==> config.mk <==
export PLATFORM = ihp-sg13g2
export DESIGN_NAME = queue_serial_tx
export DESIGN_NICKNAME = d
export VERILOG_FILES = /design/src/rtl/queue_serial_tx.sv
export SDC_FILE = /design/constraint.sdc
export NUM_CORES = 1
export LEC_CHECK = 0
export BUFFER_PORTS_ARGS = -buffer_cell sg13g2_buf_2
export CORE_ASPECT_RATIO = 1.25
export CORE_MARGIN = 22
export CORE_UTILIZATION = 30
export CTS_BUF_LIST = sg13g2_buf_8
export DETAILED_ROUTE_END_ITERATION = 12
export PLACE_DENSITY_LB_ADDON = 0.3
export SLEW_MARGIN = 40
export SYNTH_ARGS = -nofsm -noshare
export SYNTH_HDL_FRONTEND = slang
export SYNTH_SLANG_ARGS = --single-unit
export TNS_END_PERCENT = 30
==> constraint.sdc <==
create_clock -name clk_i -period 1.15 [get_ports clk_i]
set_input_delay 0.1725 -clock clk_i [delete_from_list [all_inputs] [get_ports clk_i]]
set_output_delay 0.1725 -clock clk_i [all_outputs]
set_load 0.005 [all_outputs]
==> src/rtl/queue_serial_tx.sv <==
// queue_serial_tx: pops words from a queue and sends each one as an async serial frame
// (start bit, DATA_BITS data bits LSB first, one stop bit) on a single idle-high line.
module queue_serial_tx #(
  parameter int DATA_BITS = 8,
  parameter int BAUD_DIV  = 4,
  parameter int CNT_BITS  = 8
) (
  input  logic                 clk_i,
  input  logic                 reset_i,
  input  logic [DATA_BITS-1:0] dat_i,
  input  logic                 empty_i,
  output logic                 pop_o,
  output logic                 txd_o,
  output logic                 busy_o,
  output logic [2:0]           state_to,
  output logic [3:0]           bit_to
);

  typedef enum logic [2:0] {
    IDLE  = 3'd0,
    POP   = 3'd1,
    LOAD  = 3'd2,
    START = 3'd3,
    DATA  = 3'd4,
    STOP  = 3'd5
  } state_t;

  localparam logic [CNT_BITS-1:0] CNT_LAST = CNT_BITS'(BAUD_DIV - 1);
  localparam logic [3:0]          BIT_LAST = 4'(DATA_BITS - 1);

  state_t               state;
  logic [CNT_BITS-1:0]  cnt;
  logic [DATA_BITS-1:0] shift;
  logic [DATA_BITS-1:0] shift_next;
  logic                 bit_end;

  assign state_to = state;

  // End-of-bit-time flag and the shift register contents after the next shift.
  always_comb begin
    bit_end    = (cnt == CNT_LAST);
    shift_next = shift >> 1;
  end

  // Frame sequencer; txd_o/pop_o/busy_o are registered alongside the state so each
  // output already holds the value belonging to the state being entered.
  always_ff @(posedge clk_i) begin
    if (reset_i) begin
      state  <= IDLE;
      cnt    <= '0;
      shift  <= '0;
      bit_to <= '0;
      pop_o  <= 1'b0;
      txd_o  <= 1'b1;
      busy_o <= 1'b0;
    end else begin
      case (state)
        IDLE: begin
          if (!empty_i) begin
            state  <= POP;
            pop_o  <= 1'b1;
            busy_o <= 1'b1;
          end
        end
        POP: begin
          state <= LOAD;
          pop_o <= 1'b0;
        end
        LOAD: begin
          state <= START;
          shift <= dat_i;
          cnt   <= '0;
          txd_o <= 1'b0;
        end
        START: begin
          if (bit_end) begin
            state  <= DATA;
            cnt    <= '0;
            bit_to <= '0;
            txd_o  <= shift[0];
          end else begin
            cnt <= cnt + CNT_BITS'(1);
          end
        end
        DATA: begin
          if (bit_end) begin
            cnt    <= '0;
            shift  <= shift_next;
            bit_to <= bit_to + 4'd1;
            if (bit_to == BIT_LAST) begin
              state <= STOP;
              txd_o <= 1'b1;
            end else begin
              txd_o <= shift_next[0];
            end
          end else begin
            cnt <= cnt + CNT_BITS'(1);
          end
        end
        STOP: begin
          if (bit_end) begin
            state  <= IDLE;
            cnt    <= '0;
            bit_to <= '0;
            busy_o <= 1'b0;
          end else begin
            cnt <= cnt + CNT_BITS'(1);
          end
        end
        default: begin
          state  <= IDLE;
          cnt    <= '0;
          bit_to <= '0;
          pop_o  <= 1'b0;
          txd_o  <= 1'b1;
          busy_o <= 1'b0;
        end
      endcase
    end
  end

endmodule

== Word-level counts from Yosys, hierarchy flattened ==
Cells that the tools add are included.

* Flip-flop bits (word level): 26
* Bits in latches: 0
* Bits in writable memories: 0
* Bits in read-only memories: 0
* Output and inout port bits: 10
* Logic and storage cells: 62
* Memories kept: 0

* $add $sub $neg: 2
* Multiply operators: 0
* Div/mod/pow operators: 0
* Magnitude comparators: 0
* Equal/unequal tests: 13
* Shift operators: 0
* Multiplexer cells: 21
* Bitwise gates (word level): 4
* Reduce and logical (&&, ||, !) cells: 15

{| class="wikitable"
|+ Operators with widths
! operator !! count
|-
| $pmux W8 S2 || 2
|-
| $pmux W3 S6 || 1
|-
| $mux W8 || 2
|-
| $mux W3 || 5
|-
| $pmux W4 S3 || 1
|-
| $ne A2 B2 Y1 const B || 5
|-
| $reduce_and A3 Y1 || 3
|-
| $reduce_or A3 Y1 || 3
|-
| $add A8 B1 Y8 const B || 1
|-
| $eq A8 B2 Y1 const B || 1
|-
| $mux W4 || 2
|-
| $reduce_or A4 Y1 || 2
|-
| $eq A3 B2 Y1 const B || 2
|-
| $eq A3 B3 Y1 const B || 2
|-
| $mux W1 || 5
|-
| $reduce_and A5 Y1 || 1
|-
| $add A4 B1 Y4 const B || 1
|-
| $eq A4 B3 Y1 const B || 1
|-
| $not A1 Y1 || 4
|-
| $pmux W1 S4 || 1
|-
| $reduce_and A2 Y1 || 2
|-
| $reduce_or A2 Y1 || 2
|-
| $eq A3 B1 Y1 const B || 1
|-
| $logic_not A3 Y1 || 1
|-
| 4 further kinds || 4
|}

== Depth between registers and ports, before layout ==
Gate-level depths: netlist of the first run.

* Depth in word-level cells: 4
* Gate-level depth with buffers: 7
* Mapped depth without buffers: 5

== Worst setup path before layout of the first run ==
No wires, ideal clock.

* Path type: register to register
* From: reg cnt[2]
* To: reg shift[1]
* Setup time: 0.124 ns
* Arrival: 1.021 ns
* Path slack: 0.005 ns
* Cell stages (with the launch flop): 7
* Cell sequence: dfrbpq_1 > or4_1 > nor4_2 > a22oi_1 > buf_2 > o21ai_1 > a21oi_1

* Cells in the longest elaborated chain, start to end: 3

{| class="wikitable"
|+ RTL lines
! item !! line !! text
|-
| start, declared || 32 || <nowiki>logic [CNT_BITS-1:0] cnt;</nowiki>
|-
| start signal, assigned || 82 || <nowiki>cnt <= cnt + CNT_BITS'(1);</nowiki>
|-
| start signal, assigned || 97 || <nowiki>cnt <= cnt + CNT_BITS'(1);</nowiki>
|-
| start signal, assigned || 107 || <nowiki>cnt <= cnt + CNT_BITS'(1);</nowiki>
|-
| $eq A8 B2 Y1 || 41 || <nowiki>bit_end = (cnt == CNT_LAST);</nowiki>
|-
| $ne A2 B2 Y1 (no source line) || - ||
|-
| $reduce_and A2 Y1 (no source line) || - ||
|-
| end signal, assigned || 71 || <nowiki>shift <= dat_i;</nowiki>
|-
| end signal, assigned || 88 || <nowiki>shift <= shift_next;</nowiki>
|-
| end, declared || 33 || <nowiki>logic [DATA_BITS-1:0] shift;</nowiki>
|}

Every way passes these cells.
A chain may end at the register's enable or synchronous reset.

== Final worst setup path of the first run ==
* From: reg cnt[3]
* To: reg bit_to[0]

* Cells in the longest elaborated chain, start to end: 3

{| class="wikitable"
|+ RTL lines
! item !! line !! text
|-
| $eq A8 B2 Y1 (*) || 41 ||
|-
| $ne A2 B1 Y1 (no source line) / $ne A2 B2 Y1 (equally long branches) || - ||
|-
| $reduce_and A3 Y1 (no source line) (*) || - ||
|-
| end signal, assigned || 89 || <nowiki>bit_to <= bit_to + 4'd1;</nowiki>
|-
| end, declared || 16 || <nowiki>output logic [3:0] bit_to</nowiki>
|}

Every way passes the cells marked *; elsewhere a longest branch is shown, timed or not.

==> run metrics, run 1 <==
Critical Path, Cell by Cell or4_1 -> nor4_2 -> buf_2 -> buf_8 -> nor3_2 -> a221oi_1 -> a21oi_1; Core Rows 28; Starting Density 30.5%; hold_sp reset_i; CTS H-tree depth 2; Tapcells 0; power density over the cells 601 nW/um2; Worst VDD drop 4.42 mV; via count 1448; worst slew pin tran 216 ps; Post-Syn Instances 189; multi-input logic area 1340 um2; critical path's slowest cell or4_1; core area 9090 um2; CP required 1170 ps; Yosys reg bits 26; antenna viol nets, final 0; number of clock sinks 26; min Tclk post-route 1120 ps; maxcap violations 0; clk slew on worst S/H paths 30 ps; Distinct cells, synth 27; Worst Hold Class primary input to flop; RSZ-0062 raised after global routing yes; dpl cells 256; Psw 388 uW; Top-Level Pins 21; initial antenna violation count 0; r2r setup slk 30 ps; Synth Warn # 1; Leakage 360 nW; vias in the first global route 1511; achievable frequency 0.889 GHz; PortBufs 20; pin count of the biggest net entering global routing 9; syn_area_per_cell 14.7 um2; Seq pwr share 62.9%; Worst R2R End bit_to[0]; status finished clean; Relative slew margins 91.4%; WHS Endpoint state_to[2]; max-slew violations 0; Layout fillers 612; Root Buffer buf_8; Post-route DRC 0; drt first pass iters 4; FF+latch area 1270 um2; Die Area 19700 um2; die height 152 um; critical path's top delay family simple AND/OR/NAND/NOR gates; post-synthesis sequential area ratio 45.9%; DR iter-0 viols 56; final count of hold timing violations 0; total gr overflow 0; worst hold slack 228 ps; final WL 5580 um; RePlAce Congestion 0.497; Clk Latency, worst-skew pair 150 ps; Crit. End Element flop; crit path DAT 1150 ps; Layout Skew 2.76 ps; final core utilization 38.3%; total CTS buffers 5; ant diodes 0; Layout Cells excl Fill 265; max-fanout violation count 0; CP Max Fanout 8; CTS tree built; CTS Hold Bufs 0; WL/cell 21.1 um; clock power share 26.8%; Hold Crit Depth 2; Buf/Inv on CP 2; Clock Path Buffers 2; fraction of layout cells with a size suffix above 1 14.3%; Area Overhead vs Synth 25.5%; slowest cell delay on critical path 220 ps; DP HPWL 4420 um; post-synthesis cell area 2770 um2; Final nets 276; setup violators final 0; first-pass GRT wire length 9080 um; critical path type flop to flop; Die Wd 130 um; sw frac 18.6%; Final Cycle Share 97.8%; Comb power frac 10.3%; All-Layer GR Usage 4.05%; Reg2Reg Launch Point cnt[3]; Top FF cell, synth dfrbpq_1; Critical Path Start Type flop; cell-internal power 1.70 mW; worst reg2reg path depth 7; drt via density 5.46
## logic make-up after synthesis
logic type | count (synthesis) | share of synthesized area [%]
buffers and inverters | 24 | 6.02
flip-flops | 26 | 45.9
AND/OR/NAND/NOR | 72 | 22.9
multiplexers | 6 | 3.92
other | 1 | 0.262
XOR/XNOR | 3 | 1.57
AO/OA/AOI/OAI | 57 | 19.4
## cells in the final DEF (no fill, tap or decap), drive strengths merged
| cell | instances |
|---|---|
| a221oi | 2 |
| and2 | 4 |
| xnor2 | 2 |
| nand4 | 2 |
| buf | 59 |
| mux2 | 6 |
| xor2 | 1 |
| nor3 | 9 |
| a22oi | 6 |
| nand3 | 7 |
| dfrbpq | 26 |
| tiehi | 26 |
| nor2b | 4 |
| and3 | 2 |
| or2 | 1 |
| inv | 16 |
| o21ai | 22 |
| nand2b | 3 |
| nor2 | 21 |
| or4 | 2 |
| nand2 | 13 |
| a21oi | 27 |
| nor4 | 4 |
## stage by stage
| step | setup slack, ps | instance area [um2] | TNS [ps] | total power [mW] |
|---|---|---|---|---|
| floorplan | 5.09 | 2960 | 0 | 1.45 |
| global placement | 42.2 | 3300 | 0 | 1.54 |
| finish | 25.7 | 3480 | 0 | 2.09 |
| detailed placement | -2.08 | 3300 | -2.08 | 1.54 |
| CTS | 7.71 | 3450 | 0 | 2.12 |
| global route | -65.9 | 3480 | -574 | 2.18 |
## final cells by class
type                       count  area share, %
clock buffer                   5           3.39
clock inverter                 2          0.313
inverter                      14           2.24
multi-input combinational    138           38.6
sequential                    26           36.6
tie                           26           5.42
timing repair buffer          54           13.5
## repair_timing
item                                    4_1_cts  5_1_grt
setup buffers                                 1        1
hold endpoints to repair                      0        0
endpoints found under the setup margin        4       17
gates resized for setup                       1        6
pin swaps                                     0        7
## cells in the mapped netlist (all sizes together), types with 3 or more instances
| library cell | number | area [um2] |
|---|---|---|
| a22oi | 6 | 65.1 |
| dfrbpq | 26 | 1270 |
| o21ai | 22 | 200 |
| nand2 | 13 | 94.3 |
| nor4 | 4 | 54.4 |
| a21oi | 27 | 245 |
| inv | 14 | 76.2 |
| nor2b | 4 | 36.3 |
| nor3 | 9 | 81.6 |
| nand2b | 3 | 27.2 |
| and2 | 4 | 36.3 |
| nor2 | 21 | 156 |
| buf | 10 | 90.7 |
| mux2 | 6 | 109 |
| nand3 | 7 | 63.5 |
## layer usage
metal | vias up | wire [um] | share of wire, % | global-route usage, %
Metal3 | 20 | 2320 | 42 | 6.22
Metal4 | 2 | 76 | 1.4 | 0
Metal5 | - | 2 | 0.036 | 0
Metal2 | 616 | 3190 | 57 | 10.5
Metal1 | 810 | - | - | -
## worst max path at each step
stage	slack (ps)	end	from	cells after the start
global placement	40	shift[4]	cnt[3]	6
floorplan	5	shift[1]	cnt[2]	6
detailed placement	-2	bit_to[0]	cnt[3]	7
global route	-70	shift[3]	cnt[3]	6
finish	30	bit_to[0]	cnt[3]	7
CTS	8	bit_to[0]	cnt[3]	7
## power groups by stage
| stage | clock (mW) | sequential [mW] | combinational, mW |
|---|---|---|---|
| floorplan | 0 | 1.32 | 0.130 |
| global placement | 0 | 1.32 | 0.213 |
| detailed placement | 0 | 1.33 | 0.211 |
| CTS | 0.588 | 1.31 | 0.213 |
| global route | 0.615 | 1.32 | 0.248 |
| finish | 0.560 | 1.31 | 0.216 |
## sequential cells by signal, indices dropped and copies added, names as in the netlist
| name | flops |
|---|---|
| shift | 8 |
| bit_to | 4 |
| cnt | 8 |
| pop_o | 1 |
| busy_o | 1 |
| state_to | 3 |
| txd_o | 1 |
No activity file was read; power rests on OpenSTA's default activity.
==> run 2: changes to the inputs <==
Clock period 1.15 ns to 1.27 ns, I/O delays scaled along.
==> run metrics, run 2 (synthesis gave the netlist of run 1 again) <==
status finished clean; sw frac 18.3%; core area 9090 um2; ant diodes 0; post-cts repair resize count 0; CTS Hold Bufs 0; setup violators final 0; Setup Buffers After CTS 0; via count 1392; Area Overhead vs Synth 21.7%; RePlAce Congestion 0.497; Metal2 global-route usage 10.2%; WL/cell 21.0 um; clock power share 26.7%; Worst VDD drop 4.86 mV; final WL 5380 um; worst slack, placed 111 ps; number of clock sinks 26; max-fanout violation count 0; Crit. End Element flop; CP required 1290 ps; max-slew violations 0; Clk Latency, worst-skew pair 140 ps; final core utilization 37.1%; CP Max Fanout 8; Relative slew margins 91.8%; Layout Skew 3.33 ps; achievable frequency 0.852 GHz; Psw 343 uW; total gr overflow 0; Die Wd 130 um; Worst Hold Class primary input to flop; DR WL Metal4 109 um; Layout Cells excl Fill 256; Final nets 267; Metal2 wire length 3040 um; Root Buffer buf_8; commonest non-fill, non-tap cells in the layout 27 x a21oi_1, 26 x dfrbpq_1, 26 x tiehi; die height 152 um; power density over the cells 557 nW/um2; Tapcells 0; global-route Metal4 utilization 0%; PortBufs 20; min Tclk post-route 1170 ps; crit path DAT 1200 ps; first-pass GRT wire length 8660 um; CTS tree built; initial antenna violation count 0; Setup TNS Final 0 ps; routed wl Metal3 2230 um; Die Area 19700 um2; clk slew on worst S/H paths 30 ps; Critical Path Start Type flop; All-Layer GR Usage 3.87%; Clock Path Buffers 2; Pwr Total 1.88 mW; DR iter-0 viols 70; Final Instance Area 3380 um2; total CTS buffers 5; Final Cycle Share 92.4%; antenna viol nets, final 0; pin count of the biggest net entering global routing 9; worst hold slack 239 ps; post-place instance area 3250 um2; Starting Density 30.5%; cell-internal power 1.54 mW; worst slew pin tran 205 ps; drt first pass iters 4; DP HPWL 4320 um; commonest non-fill, non-tap cell in the layout a21oi_1; Post-route DRC 0; fraction of layout cells with a size suffix above 1 11.7%; Metal3 usage 5.81%; Final Worst Setup Slack 96.1 ps; maxcap violations 0; Core Rows 28; r2r setup slk 100 ps; Comb power frac 9.9%; Leakage 367 nW; Seq pwr share 63.4%; drt via density 5.44; largest registers cnt (8), shift (8), bit_to (4); final count of hold timing violations 0; RSZ-0062 raised after global routing no; Top-Level Pins 21; critical path type flop to flop; Most Used Layer, Global Route Metal2; CTS H-tree depth 2; dpl cells 249; vias in the first global route 1411
==> run 2: routing by layer <==
metal	up-vias	part of all wire, %
Metal1	793	-
Metal5	-	0
Metal2	589	57
Metal4	0	2.0
Metal3	10	41
==> run 2: path summary, 6_finish.rpt <==
kind / startpoint / to / depth (start not counted)
worst max-delay path: cnt[2] / bit_to[0] / 7
worst min-delay path: reset_i / bit_to[0] / 2
worst min register to register: shift[2] / shift[2] / 2
worst max register to register: cnt[2] / bit_to[0] / 7
==> run 2: power groups by stage <==
stage                     registers, mW  clock network, mW  logic, mW
after floorplan                    1.19                  0      0.118
after global placement             1.20                  0      0.186
after detailed placement           1.20                  0      0.188
after CTS                          1.19              0.517      0.189
after global routing               1.20              0.545      0.211
final                              1.19              0.502      0.186
==> run 2: layout make-up <==
| cell class | instances | area (um2) |
|---|---|---|
| Fill cell | 607 | 5720 |
| Clock buffer | 5 | 118 |
| Timing Repair Buffer | 45 | 383 |
| Clock inverter | 2 | 10.9 |
| Sequential cell | 26 | 1270 |
| Multi-Input combinational cell | 138 | 1330 |
| Tie cell | 26 | 189 |
| Inverter | 14 | 76.2 |
==> run 2: critical path, cell delays in order (launching register included) <==
cell,delay (ps)
dfrbpq_1,200
or4_1,230
nor4_2,130
buf_2,160
buf_8,100
buf_1,80
a221oi_1,70
a21oi_1,90
==> run 3: changes to the inputs <==
Settings changed: CTS_CLUSTER_SIZE set to 7.
Clock period 1.27 ns to 1.1 ns, I/O delays scaled along.
==> run metrics, run 3 (synthesis gave the netlist of run 1 again) <==
drt first pass iters 4; Relative slew margins 91.9%; ant diodes 0; max-fanout violation count 0; total CTS buffers 5; critical path type flop to flop; Worst VDD drop 4.69 mV; vias in the first global route 1436; achievable frequency 0.876 GHz; clk slew on worst S/H paths 30 ps; failing checks setup timing; RSZ-0062 raised after global routing yes; hold_sp reset_i; Starting Density 30.5%; multi-input logic area 1340 um2; power density over the cells 619 nW/um2; min Tclk post-route 1140 ps; final count of hold timing violations 0; pin count of the biggest net entering global routing 9; maxcap violations 0; Reg2Reg Launch Point cnt[2]; Final Worst Setup Slack -40.9 ps; core area 9090 um2; commonest non-fill, non-tap cell in the layout buf_1; Clock Path Buffers 2; Core Rows 28; CTS Hold Bufs 0; die height 152 um; CP required 1130 ps; DR iter-0 viols 56; Final nets 281; Hold Crit Depth 2; total gr overflow 0; final WL 5620 um; via count 1499; DP HPWL 4330 um; Worst Hold Class primary input to flop; max-slew violations 0; final core utilization 39.0%; first-pass GRT wire length 8880 um; WL/cell 20.8 um; Top-Level Pins 21; largest registers cnt (8), shift (8), bit_to (4); CP Max Fanout 8; Clk Latency, worst-skew pair 140 ps; Leakage 356 nW; CTS H-tree depth 2; FF+latch area 1270 um2; WHS Endpoint bit_to[0]; fraction of layout cells with a size suffix above 1 14.4%; r2r setup slk -40 ps; Die Area 19700 um2; Crit. End Element flop; worst slew pin tran 204 ps; RePlAce Congestion 0.498; status complete, but fails checks; commonest non-fill, non-tap cells in the layout 31 x buf_1, 27 x a21oi_1, 26 x dfrbpq_1, 26 x tiehi, 23 x buf_2; Pwr Total 2.19 mW; CTS tree built; Critical Path Start Type flop; initial antenna violation count 0; Die Wd 130 um; Root Buffer buf_8; crit path DAT 1170 ps; Layout fillers 609; Final Cycle Share 104%; antenna viol nets, final 0; PortBufs 20; Worst R2R End bit_to[0]; worst hold slack 213 ps; All-Layer GR Usage 3.98%; Layout Skew 2.12 ps; drt via density 5.55; number of clock sinks 26; worst reg2reg path depth 7; Area Overhead vs Synth 27.7%; Post-route DRC 0; setup violators final 8; Tapcells 0
-- run 3: layout make-up --
type	instances	area share, %
clock buffers	5	3.33
clock inverters	2	0.307
inverters	14	2.20
multi-input cells	138	37.8
flip-flops and latches	26	35.9
tie cells	26	5.33
repair buffers	59	15.1
-- run 3: where the power goes --
part	internal, mW	total [mW]	switching, mW
clock	0.342	0.584	0.242
combinational	0.0999	0.237	0.137
sequential	1.35	1.37	0.0257
-- run 3: critical path, cell delays in order, from the launching register on --
cell and delay [ps]:
dfrbpq_1 170, or4_1 220, nor4_2 160, buf_4 180
buf_8 80, nor3_2 30, a221oi_1 90, a21oi_1 80
-- run 3: repair_timing --
| action | in CTS | in global routing |
|---|---|---|
| gates cloned | 0 | 0 |
| setup buffers | 1 | 4 |
| resized for setup | 2 | 3 |
| setup endpoints to repair | 5 | 20 |
| pin swaps | 3 | 8 |
-- run 3: worst max path at each step --
stage	from	endpoint	slack, ps	cells past startpoint
after floorplan	cnt[2]	shift[1]	-40	6
after global placement	cnt[2]	bit_to[0]	4	7
after detailed placement	cnt[2]	bit_to[0]	-20	7
after CTS	cnt[2]	bit_to[0]	-20	7
after global routing	cnt[3]	bit_to[0]	-120	7
final	cnt[2]	bit_to[0]	-40	7
-- run 3: per-stage QoR --
stage | TNS [ps] | cell area [um2] | setup WS, ps | std cells
after floorplan | -171 | 2960 | -44.9 | 214
after global placement | 0 | 3360 | 4.01 | 258
after detailed placement | -21.1 | 3360 | -20.8 | 258
after CTS | -30.0 | 3510 | -24.3 | 266
after global routing | -1470 | 3540 | -122 | 270
final | -129 | 3540 | -40.9 | 270
-- run 3: per-layer routing --
layer / wire length, um / track usage [%] / vias up
Metal3: 2340 / 6.06 / 22
Metal4: 94 / 0 / 0
Metal5: 0 / 0 / -
Metal1: - / - / 821
Metal2: 3180 / 10.4 / 656
